--- config.mk ---
export PLATFORM = ihp-sg13g2
export DESIGN_NAME = pipelined_addsub
export DESIGN_NICKNAME = d
export VERILOG_FILES = /design/src/rtl/pipelined_addsub.sv
export SDC_FILE = /design/constraint.sdc
export NUM_CORES = 1
export LEC_CHECK = 0
export CAP_MARGIN = 0
export CORE_MARGIN = 25
export CORE_UTILIZATION = 30
export DETAILED_ROUTE_END_ITERATION = 10
export DONT_BUFFER_PORTS = 1
export HOLD_SLACK_MARGIN = 0.08
export PLACE_DENSITY = 0.49
export SYNTH_ARGS = -nofsm -noshare
export SYNTH_HDL_FRONTEND = slang
export SYNTH_SLANG_ARGS = --single-unit
--- constraint.sdc ---
create_clock -name clk -period 3.05 [get_ports clk]
set_input_delay 0.1525 -clock clk [delete_from_list [all_inputs] [get_ports clk]]
set_output_delay 0.1525 -clock clk [all_outputs]
set_load 0.02 [all_outputs]
--- src/rtl/pipelined_addsub.sv ---
// rtl/pipelined_addsub.sv - pipelined WIDTH-bit adder/subtractor with valid/ready handshake
//
// Purpose: resolves the carry chain CHUNK bits per pipeline stage, so wide adds
// close timing. Subtraction is A + ~B + 1. The whole pipe freezes on backpressure.
//
// Ports:
//   clk, rst_n           clock, asynchronous active-low reset
//   in_valid / in_ready  operand beat handshake (in_ready = !out_valid || out_ready)
//   a, b                 operands, WIDTH bits
//   carry_in             carry into bit 0 (add mode only)
//   sub                  1 = a - b, 0 = a + b + carry_in
//   out_valid/out_ready  result beat handshake
//   sum                  result modulo 2^WIDTH
//   carry_out            carry out of MSB (subtract: 1 = no borrow)
//   overflow             signed overflow (carry into MSB ^ carry out of MSB)
module pipelined_addsub #(
  parameter int WIDTH = 16,
  parameter int CHUNK = 4
) (
  input  logic             clk,
  input  logic             rst_n,
  input  logic             in_valid,
  output logic             in_ready,
  input  logic [WIDTH-1:0] a,
  input  logic [WIDTH-1:0] b,
  input  logic             carry_in,
  input  logic             sub,
  output logic             out_valid,
  input  logic             out_ready,
  output logic [WIDTH-1:0] sum,
  output logic             carry_out,
  output logic             overflow
);

  localparam int STAGES = WIDTH / CHUNK;
  localparam int LAST   = STAGES - 1;
  // Operand skew registers exist only between stages; keep at least one entry
  // so the array stays legal when the pipe is a single stage.
  localparam int NSKEW  = (STAGES > 1) ? STAGES - 1 : 1;

  logic adv;

  // Values presented to each stage's adder (stage 0 sees the ports directly).
  logic [WIDTH-1:0] stg_a     [STAGES];
  logic [WIDTH-1:0] stg_b     [STAGES];
  logic [WIDTH-1:0] stg_part  [STAGES];
  logic             stg_carry [STAGES];
  logic             stg_valid [STAGES];

  logic [CHUNK:0]   chunk_sum [STAGES];
  logic [WIDTH-1:0] part_d    [STAGES];
  logic             carry_d   [STAGES];
  logic             msb_carry_d;
  logic             ovf_d;

  logic             valid_q   [STAGES];
  logic [WIDTH-1:0] part_q    [STAGES];
  logic             carry_q   [STAGES];
  logic [WIDTH-1:0] op_a_q    [NSKEW];
  logic [WIDTH-1:0] op_b_q    [NSKEW];
  logic             ovf_q;

  // Freeze everything while a result is waiting on the consumer.
  assign adv       = !valid_q[LAST] || out_ready;
  assign in_ready  = adv;
  assign out_valid = valid_q[LAST];
  assign sum       = part_q[LAST];
  assign carry_out = carry_q[LAST];
  assign overflow  = ovf_q;

  always_comb begin
    stg_a[0]     = a;
    stg_b[0]     = sub ? ~b : b;
    stg_part[0]  = '0;
    stg_carry[0] = sub | carry_in;
    stg_valid[0] = in_valid;
    for (int k = 1; k < STAGES; k++) begin
      stg_a[k]     = op_a_q[k-1];
      stg_b[k]     = op_b_q[k-1];
      stg_part[k]  = part_q[k-1];
      stg_carry[k] = carry_q[k-1];
      stg_valid[k] = valid_q[k-1];
    end

    // Stage k fills in result chunk k; lower chunks ride along so every chunk
    // of a beat leaves the last stage together.
    for (int k = 0; k < STAGES; k++) begin
      chunk_sum[k] = {1'b0, stg_a[k][k*CHUNK +: CHUNK]}
                   + {1'b0, stg_b[k][k*CHUNK +: CHUNK]}
                   + {{CHUNK{1'b0}}, stg_carry[k]};
      part_d[k]    = stg_part[k];
      part_d[k][k*CHUNK +: CHUNK] = chunk_sum[k][CHUNK-1:0];
      carry_d[k]   = chunk_sum[k][CHUNK];
    end

    // Sum bit = a ^ b ^ carry_in_of_bit, so the carry into the MSB falls out
    // of the MSB operand and result bits.
    msb_carry_d = stg_a[LAST][WIDTH-1] ^ stg_b[LAST][WIDTH-1] ^ part_d[LAST][WIDTH-1];
    ovf_d       = msb_carry_d ^ carry_d[LAST];
  end

  always_ff @(posedge clk or negedge rst_n) begin
    if (!rst_n) begin
      for (int k = 0; k < STAGES; k++) begin
        valid_q[k] <= 1'b0;
        part_q[k]  <= '0;
        carry_q[k] <= 1'b0;
      end
      for (int j = 0; j < NSKEW; j++) begin
        op_a_q[j] <= '0;
        op_b_q[j] <= '0;
      end
      ovf_q <= 1'b0;
    end else if (adv) begin
      for (int k = 0; k < LAST; k++) begin
        valid_q[k] <= stg_valid[k];
        part_q[k]  <= part_d[k];
        carry_q[k] <= carry_d[k];
        op_a_q[k]  <= stg_a[k];
        op_b_q[k]  <= stg_b[k];
      end
      valid_q[LAST] <= stg_valid[LAST];
      // Output registers only load real beats so they hold the last result
      // across bubbles.
      if (stg_valid[LAST]) begin
        part_q[LAST]  <= part_d[LAST];
        carry_q[LAST] <= carry_d[LAST];
        ovf_q         <= ovf_d;
      end
    end
  end

endmodule
==> impl_metrics.yaml, run 1 <==
outcome:
  status: "finished, violations left"
  violations: "max-fanout violations"
cells_and_area:
  drive_gt1_frac: 0.04043
  finalNonFillerCells: 470
  fin_area_um2: 9683
  antenna_cells: 0
  area_growth_pct: 19.64
  nFillCells: 1640
  nNetsFinal: 495
  utilization: 0.3640
clock_network:
  cts_sinks: 97
  cts_max_level: 4
  cts.path.max_buffers: 2
  clk_pin_slew_ns: 0.03
  cts_root_buffer: "buf_8"
  numCtsBuffers: 17
  clock_latency_ns: 0.30
  cts_setup_buffers: 0
  cts_tree: "built"
critical_path:
  cp-start-kind: "register"
  endpoint_kind: "register"
  rr_worst_depth: 7
  r2r-start: "out_valid$_DFFE_PN0P_"
  crit_fanout: 8
  max_stage_delay_ns: 0.37
  crit_chain: "nor2b_1 > inv_1 > buf_1 > buf_1 > buf_1 > buf_1 > mux2_1"
  critical_path_class: "reg2reg"
  cp.arrival_ns: 2.07
  rr_endpoint: "op_b_q[27]$_DFFE_PN0P_"
  ff2ff_setup_slack_ns: 1.16
  critPathBufInv: 5
  cpMostUsedCell: "buf_1"
  critical-path-top-delay-family: "buffers and inverters"
  crit_path_top_delay_cell: "nor2b_1"
  critical_path_required_ns: 3.23
placement:
  placedCellCount: 380
  pre_cts_slack_ns: 1.080
  portBuffers: 0
  gp_congestion: 0.4893
  dpl-instance-area_um2: 8050
  detailed_place_hpwl_mm: 9.324
floorplan:
  die_y_um: 214.3
  io_pins: 58
  taps: 0
  initial_core_util: 0.3042
  die_w_um: 214.3
  die_area_um2: 45910
  core_area_um2: 26600
  std_cell_rows: 43
synth:
  avgSynthCellArea_um2: 21.41
  synth_top_cell_by_area: "dfrbpq_1"
  syn_inst: 378
  syn_area_um2: 8094
  yosysTopAreaCellShare: 0.5871
  synth_nets: 416
  ys_warn_count: 1
  ys_seq_area_frac: 0.5871
  ys_ff_latch: 97
  ys_top_cells_by_area: "dfrbpq_1 (59%), mux2_1 (15%), xnor2_1 (5.6%)"
  synth_cell_type_count: 25
route:
  routed.top_layer: "Metal5"
  drc: 0
  drt_first_pass_iters: 4
  viasPerCell: 5.998
  ant_nets: 0
  routed_wl_mm: 13.67
  dr_wl_metal3_mm: 6.417
  wl_metal4_um: 81
  drt_iter0_markers: 90
  wl_metal2_mm: 7.158
  via_count: 2819
  wl_per_cell_um: 29.09
sta:
  setup_violations: 0
  worst_slack_ns: 1.160
  max_slew.worst_pin.slew_ns: 0.3825
  finalClockSkew_ns: 0.005444
  slew_headroom: 0.8475
  drv_fanout: 1
  slew_viol_final: 0
  fmax_mhz: 529.2
  fin_crit_ns: 1.890
  holdWs_ns: 0.08706
  hold_viol_final: 0
  rsz0062_at_grt: "false"
  period_share: 0.6195
  fin_setup_tns_ns: 0
global_route:
  overflow: 0
  grt_pass1_vias: 2891
  grt_pass1_wl_mm: 20.46
  grt_usage: 0.04065
  antenna_found_initial: 0
  grt_max_degree: 66
power:
  finalPower_mw: 4.988
  vdd_drop_max_v: 0.003441
  cellLeakagePower_nw: 1126
  powerDensity_nw_per_um2: 515.1
worst_hold_path:
  min-delay-start: "sub"
  min_to: "carry_q[3]$_DFFE_PN0P_"
  holdPathStages: 3
  hold_path.class: "in2reg"
job:
  drv_cap: 0
## metal layers
metal | global-route usage | vias up
Metal1 | - | 1552
Metal2 | 0.09670 | 1243
Metal3 | 0.06870 | 22
Metal4 | 0 | 2
Metal5 | 0 | -
## cell families after synthesis
logic type                after synthesis  synth area share
DFF                                    97            0.5871
and+or+nand+nor                        82           0.08205
AOI/OAI and AO/OA                      68           0.08136
muxes                                  65            0.1457
xor gates and xnor gates               43           0.07711
buffers and inverters                  23           0.02668
## registers in the layout (all words and copies together) (netlist names)
| register | count |
|---|---|
| stg_valid | 3 |
| part_d | 24 |
| out_valid | 1 |
| op_a_q | 24 |
| op_b_q | 24 |
| sum | 16 |
| carry_q | 3 |
| carry_out | 1 |
| overflow | 1 |
## cells in the final DEF, fill, tap and decap left out
cell type / netlist / final
dfrbpq_1: 97 / 97
mux2_1: 65 / 65
dlygate4sd3_1: 0 / 42
o21ai_1: 38 / 38
nand2_1: 37 / 37
buf_1: 10 / 36
xnor2_1: 31 / 31
inv_1: 5 / 20
a21oi_1: 19 / 19
nor2_1: 16 / 16
buf_16: 0 / 16
xor2_1: 12 / 12
nor2b_1: 6 / 6
nor3_1: 6 / 6
or2_1: 5 / 5
and2_1: 4 / 4
a21o_1: 4 / 4
a221oi_1: 4 / 4
nand2b_1: 3 / 3
a22oi_1: 3 / 3
nor2b_2: 1 / 1
nor4_1: 1 / 1
nor2_2: 1 / 1
and4_1: 1 / 1
nand3b_1: 1 / 1
buf_8: 3 / 1
## worst register-to-register path: cells and delay by family, from the launching register on
kind | cells | stage delay (ns)
muxes | 1 | 0.16
DFF | 1 | 0.23
buffers and inverters | 5 | 1.01
and+or+nand+nor | 1 | 0.37
## synth_stat cells (all sizes together)
library cell / number
mux2: 65
nand2: 37
a22oi: 3
nor2: 17
nor2b: 7
xnor2: 31
o21ai: 38
nand3b: 1
dfrbpq: 97
nor4: 1
xor2: 12
and4: 1
a21oi: 19
and2: 4
buf: 18
inv: 5
a21o: 4
a221oi: 4
nand2b: 3
nor3: 6
or2: 5
## worst max-delay path by stage
stage / cells after the start / slack [ns] / end / startpoint
final: 7 / 1.16 / op_b_q[27]$_DFFE_PN0P_ / out_valid$_DFFE_PN0P_
after floorplan: 5 / 2.02 / sum[10]$_DFFE_PN0P_ / out_valid$_DFFE_PN0P_
after CTS: 1 / 1.04 / part_d[18]$_DFFE_PN0P_ / rst_n
after global routing: 7 / 0.92 / op_b_q[27]$_DFFE_PN0P_ / out_valid$_DFFE_PN0P_
after global placement: 7 / 1.18 / op_b_q[26]$_DFFE_PN0P_ / out_valid$_DFFE_PN0P_
after detailed placement: 7 / 1.08 / op_b_q[26]$_DFFE_PN0P_ / out_valid$_DFFE_PN0P_
## power breakdown
group	switching (mW)	internal (mW)
sequential	0.334	2.48
clock	0.389	0.799
combinational	0.398	0.585
## area by class of cell
class                           instances  area (um^2)  area share
Multi-Input combinational cell        258         3126      0.3228
Timing Repair Buffer                   78        947.1     0.09781
Inverter                                5        27.22    0.002811
Sequential cell                        97         4752      0.4907
Clock inverter                         15        81.65    0.008432
Clock buffer                           17        749.3     0.07738
## timing repair
item,4_1_cts,5_1_grt
gates resized for setup,0,0
hold buffers,42,0
setup endpoints to repair,0,0
hold endpoints to repair,93,0
Note: power is estimated with default switching activity, not from simulation.
==> run 2: changes to the inputs <==
--- a/config.mk
+++ b/config.mk
@@ -11,7 +11,7 @@
 export DETAILED_ROUTE_END_ITERATION = 10
 export DONT_BUFFER_PORTS = 1
 export HOLD_SLACK_MARGIN = 0.08
-export PLACE_DENSITY = 0.49
+export PLACE_DENSITY = 0.51
 export SYNTH_ARGS = -nofsm -noshare
 export SYNTH_HDL_FRONTEND = slang
 export SYNTH_SLANG_ARGS = --single-unit
==> constraint.sdc (replaced) <==
create_clock -name clk -period 1.7 [get_ports clk]
set_input_delay 0.085 -clock clk [delete_from_list [all_inputs] [get_ports clk]]
set_output_delay 0.085 -clock clk [all_outputs]
set_load 0.02 [all_outputs]
==> run 2 against run 1 <==
Effect of this change: sequential share of layout area shrank 0.82 points; wire length fell by 1.6%; the flow still finishes with violations (max-fanout violations); combinational power grew 85%; clock skew down 0.0015 ns; highest routed layer is now Metal4; global-route usage hardly changed; largest power group unchanged; worst hold slack improved by 0.014 ns.
==> impl_metrics.yaml, run 2 (synthesis gave the netlist of run 1 again) <==
route:
  drc: 0
  dr_wl_metal3_mm: 6.160
  viasPerCell: 6.077
  routed_wl_mm: 13.46
  wl_metal4_um: 289
  wl_metal2_mm: 7.009
  ant_nets: 0
  via_count: 2850
  routed.top_layer: "Metal4"
  drt_first_pass_iters: 4
  wl_per_cell_um: 28.70
  drt_iter0_markers: 119
sta:
  fmax_mhz: 650.5
  setup_violations: 0
  slew_viol_final: 0
  rsz0062_at_grt: "false"
  drv_fanout: 3
  hold_viol_final: 0
  fin_crit_ns: 1.537
  holdWs_ns: 0.1008
  period_share: 0.9043
  finalClockSkew_ns: 0.003917
  max_slew.worst_pin.slew_ns: 0.3479
  slew_headroom: 0.8613
  fin_setup_tns_ns: 0
floorplan:
  core_area_um2: 26600
  die_area_um2: 45910
  die_y_um: 214.3
  die_w_um: 214.3
  taps: 0
  initial_core_util: 0.3042
  std_cell_rows: 43
  io_pins: 58
worst_hold_path:
  holdPathStages: 4
  min-delay-start: "a[3]"
  hold_path.class: "in2reg"
  min_to: "part_d[35]$_DFFE_PN0P_"
power:
  p_comb_frac: 0.202
  powerDensity_nw_per_um2: 914.4
  switchingPower_mw: 2.021
  sw_frac_of_total: 0.2244
  pwr-share-seq: 0.560
  clockPowerShare: 0.238
  p_int_mw: 6.983
  vdd_drop_max_v: 0.004939
  cellLeakagePower_nw: 1127
critical_path:
  crit_chain: "nand2b_1 > nand2_1 > a221oi_1 > o21ai_1 > dlygate4sd3_1 > a21o_1 > dlygate4sd3_1 > a22oi_1"
  cpMostUsedCell: "dlygate4sd3_1"
  rr_worst_depth: 7
  ff2ff_setup_slack_ns: 0.17
  crit_path_top_delay_cell: "dlygate4sd3_1"
  crit_fanout: 6
  cp-start-kind: "primary input"
  endpoint_kind: "register"
  critical_path_class: "in2reg"
  max_stage_delay_ns: 0.40
  cp.arrival_ns: 1.71
  critical_path_required_ns: 1.87
  r2r-start: "out_valid$_DFFE_PN0P_"
  rr_endpoint: "carry_q[3]$_DFFE_PN0P_"
global_route:
  antenna_found_initial: 0
  grt_pass1_wl_mm: 20.71
  grt_max_degree: 98
  grt_pass1_vias: 2965
  grt_usage: 0.04076
  overflow: 0
clock_network:
  cts_setup_buffers: 0
  clock_latency_ns: 0.30
  cts_tree: "built"
  clk_pin_slew_ns: 0.03
  cts_max_level: 4
  cts.path.max_buffers: 2
  cts_root_buffer: "buf_8"
  numCtsBuffers: 17
  cts_sinks: 97
cells_and_area:
  nFillCells: 1612
  area_growth_pct: 21.68
  layout_commonest_cell: "dfrbpq_1"
  mostFrequentLayoutCells: "dfrbpq_1 (97), mux2_1 (65), dlygate4sd3_1 (52)"
  drive_gt1_frac: 0.05117
  antenna_cells: 0
  nNetsFinal: 494
placement:
  portBuffers: 0
  detailed_place_hpwl_mm: 9.333
  gp_congestion: 0.4879
outcome:
  violations: "max-fanout violations"
  status: "finished, violations left"
job:
  drv_cap: 0
[run 2: cell count changes in the layout (fill, tap and decap cells not counted)]
cell	before	now
buf_16	16	18
buf_1	36	20
buf_2	0	3
dlygate4sd3_1	42	52
[run 2: metal layers]
metal   vias to the layer above  GRT usage
Metal1                     1550          -
Metal2                     1261     0.1003
Metal3                       39    0.06628
Metal4                        0          0
Metal5                        -          0
[run 2: repair_timing]
item                                    in CTS  in global routing
hold endpoints to repair                   128                 56
endpoints found under the setup margin       0                  1
hold buffers                                51                  3
resized for setup                            0                  2
[run 2: worst max path at each step]
| stage | start | to | slack, ns | depth (start not counted) |
|---|---|---|---|---|
| after floorplan | out_valid$_DFFE_PN0P_ | sum[10]$_DFFE_PN0P_ | 0.67 | 5 |
| after global placement | out_valid$_DFFE_PN0P_ | op_b_q[41]$_DFFE_PN0P_ | 0.34 | 7 |
| after detailed placement | out_valid$_DFFE_PN0P_ | part_d[9]$_DFFE_PN0P_ | 0.31 | 7 |
| after CTS | out_valid$_DFFE_PN0P_ | carry_q[3]$_DFFE_PN0P_ | 0.03 | 7 |
| after global routing | out_valid$_DFFE_PN0P_ | carry_q[3]$_DFFE_PN0P_ | 0.03 | 7 |
| final | a[0] | carry_q[3]$_DFFE_PN0P_ | 0.16 | 8 |
[run 2: worst max-delay path: cells and delay by family]
family / cells / cell delay, ns
AOI/OAI and AO/OA: 4 / 0.63
buffers and inverters: 2 / 0.78
and+or+nand+nor: 2 / 0.21
[run 2: power by group through the flow]
stage                     Combinational [mW]  Sequential (mW)  Clock, mW
after floorplan                         1.47             4.90          0
after global placement                  1.64             5.10          0
after detailed placement                1.68             5.12          0
after CTS                               1.80             5.10       2.19
after global routing                    2.03             5.18       2.26
final                                   1.82             5.04       2.14
[run 2: final cells by class]
class	count	area, um^2	area share
clock buffers	17	749.3	0.07609
clock inverters	15	81.65	0.008290
flip-flops and latches	97	4752	0.4825
repair buffers	77	1112	0.1129
inverters	5	27.22	0.002763
multi-input cells	258	3126	0.3174
[run 2: stage by stage]
step,cells,setup WS (ns),instance area (um^2),total power [mW],utilization
after floorplan,378,0.6700,8094,6.369,-
after global placement,383,0.3403,8074,6.748,0.3035
after detailed placement,383,0.3092,8074,6.791,0.3035
after CTS,466,0.02854,9738,9.085,0.3660
after global routing,469,0.03107,9849,9.471,0.3702
final,469,0.1627,9849,9.005,0.3702
==> run 3: changes to the inputs <==
--- a/config.mk
+++ b/config.mk
@@ -5,6 +5,7 @@
 export SDC_FILE = /design/constraint.sdc
 export NUM_CORES = 1
 export LEC_CHECK = 0
+export ABC_AREA = 1
 export CAP_MARGIN = 0
 export CORE_MARGIN = 25
 export CORE_UTILIZATION = 30
@@ -12,6 +13,7 @@
 export DONT_BUFFER_PORTS = 1
 export HOLD_SLACK_MARGIN = 0.08
 export PLACE_DENSITY = 0.51
+export SETUP_SLACK_MARGIN = 0.5
 export SYNTH_ARGS = -nofsm -noshare
 export SYNTH_HDL_FRONTEND = slang
 export SYNTH_SLANG_ARGS = --single-unit
==> run 3 against run 2 <==
Effect of this change: the flow finishes with violations (negative hold slack, max-fanout violations); synthesized cell count rose by 11%; critical path depth fell by 4; first-iteration DRC count fell by 23%.
==> impl_metrics.yaml, run 3 <==
global_route:
  grt_usage: 0.03937
  grt_pass1_vias: 3029
  grt_pass1_wl_mm: 19.89
  antenna_found_initial: 0
  overflow: 0
  grt_max_degree: 98
floorplan:
  taps: 0
  die_area_um2: 44850
  io_pins: 58
  initial_core_util: 0.3066
  core_area_um2: 25600
  die_y_um: 211.8
  std_cell_rows: 42
  die_w_um: 211.8
sta:
  finalClockSkew_ns: 0.005470
  slew_viol_final: 0
  fmax_mhz: 845.5
  fin_setup_tns_ns: 0
  fin_crit_ns: 1.183
  max_slew.worst_pin.slew_ns: 0.2102
  rsz0062_at_grt: "true"
  setup_violations: 0
  slew_headroom: 0.9162
  drv_fanout: 1
  holdWs_ns: -0.1093
  period_share: 0.6957
  hold_viol_final: 97
clock_network:
  cts_tree: "built"
  numCtsBuffers: 17
  cts.path.max_buffers: 2
  cts_max_level: 4
  cts_sinks: 97
  clock_latency_ns: 0.30
  cts_root_buffer: "buf_8"
  clk_pin_slew_ns: 0.03
route:
  drt_iter0_markers: 92
  routed_wl_mm: 12.58
  drc: 0
  wl_per_cell_um: 24.42
  wl_metal4_um: 136
  routed.top_layer: "Metal4"
  dr_wl_metal3_mm: 5.479
  via_count: 2840
  viasPerCell: 5.515
  ant_nets: 0
  drt_first_pass_iters: 4
  wl_metal2_mm: 6.960
critical_path:
  cp-start-kind: "register"
  critical_path_required_ns: 1.88
  endpoint_kind: "register"
  cp.arrival_ns: 1.36
  r2r-start: "out_valid$_DFFE_PN0P_"
  crit_fanout: 5
  critical_path_class: "reg2reg"
  startpoint: "out_valid$_DFFE_PN0P_"
synth:
  ys_ff_latch: 97
  ys_warn_count: 1
  avgSynthCellArea_um2: 18.69
  synth_nets: 458
  syn_area_um2: 7851
  yosysMostFrequentCell: "dfrbpq_1"
  yosysTopAreaCellShare: 0.6053
  synth_top_cell_by_area: "dfrbpq_1"
  synthTopCellsByCount: "dfrbpq_1 (97), nand2_1 (59), nor2_1 (47), a21oi_1 (43), inv_1 (34)"
  synth_cell_type_count: 23
  ys_top_cells_by_area: "dfrbpq_1 (61%), mux2_1 (5.8%), nand2_1 (5.5%)"
  ys_seq_area_frac: 0.6053
  syn_inst: 420
  yosys_most_used_dff: "dfrbpq_1"
power:
  vdd_drop_max_v: 0.008492
  powerDensity_nw_per_um2: 911.6
  cellLeakagePower_nw: 1067
worst_hold_path:
  hold_path.class: "in2async"
job:
  drv_cap: 0
placement:
  gp_congestion: 0.4909
  portBuffers: 0
  detailed_place_hpwl_mm: 8.945
outcome:
  violations: "negative hold slack, max-fanout violations"
  status: "finished, violations left"
cells_and_area:
  drive_gt1_frac: 0.07961
  layout_commonest_cell: "dfrbpq_1"
  mostFrequentLayoutCells: "dfrbpq_1 (96), nand2_1 (58), inv_1 (48)"
  area_growth_pct: 21.72
  nNetsFinal: 540
  nFillCells: 1607
  antenna_cells: 0
## run 3: logic make-up after synthesis
logic type,synth area share
AOI/OAI and AO/OA,0.08898
xor gates and xnor gates,0.07026
buffers and inverters,0.04992
DFF,0.6053
muxes,0.05778
and+or+nand+nor,0.1278
## run 3: stage by stage
stage / util / power, mW / cell area (um^2) / worst slack [ns] / std cells
after global placement: 0.3087 / 6.456 / 7905 / 0.4275 / 433
after CTS: 0.3705 / 8.768 / 9486 / 0.4795 / 510
after detailed placement: 0.3087 / 6.502 / 7905 / 0.3768 / 433
after floorplan: - / 6.070 / 7851 / 0.7148 / 420
after global routing: 0.3732 / 9.184 / 9556 / 0.4938 / 515
final: 0.3732 / 8.711 / 9556 / 0.5173 / 515
## run 3: what timing repair did
action	in CTS	in global routing
hold buffers	45	1
pin swaps	0	2
setup buffers	0	4
endpoints found under the setup margin	50	44
resized for setup	5	9
endpoints found under the hold margin	127	99
## run 3: final timing paths
check | to | cells after the start | slack, ns
max | op_a_q[47]$_DFFE_PN0P_ | 4 | 0.52
min | carry_out$_DFFE_PN0P_ | 0 | -0.11
max reg2reg | op_a_q[47]$_DFFE_PN0P_ | 4 | 0.52
min reg2reg | op_b_q[47]$_DFFE_PN0P_ | 2 | 0.29
max in group asynchronous | part_d[20]$_DFFE_PN0P_ | 0 | 1.72
min in group clk | part_d[8]$_DFFE_PN0P_ | 3 | 0.06
## run 3: where the power goes
group	total (mW)	switching (mW)	internal [mW]
clock	2.14	0.702	1.43
sequential	4.86	0.468	4.39
combinational	1.71	0.837	0.875
## run 3: layout make-up
class | instances | area [um^2] | area share
Inverter | 34 | 186.9 | 0.01956
Clock buffer | 17 | 749.3 | 0.07841
Clock inverter | 15 | 81.65 | 0.008544
Multi-Input combinational cell | 269 | 2714 | 0.2840
Timing Repair Buffer | 83 | 1071 | 0.1120
Sequential cell | 97 | 4754 | 0.4974
## run 3: worst max-delay path, cell delays in order, from the launching register on
cell and delay (ns):
dfrbpq_2 0.22, nor2b_2 0.19, buf_1 0.12, mux2_1 0.16
dlygate4sd3_1 0.38
## run 3: metal layers
metal   up-vias  global-route usage
Metal5        -                   0
Metal4        0                   0
Metal3       17             0.06344
Metal2     1208             0.09763
Metal1     1615                   -
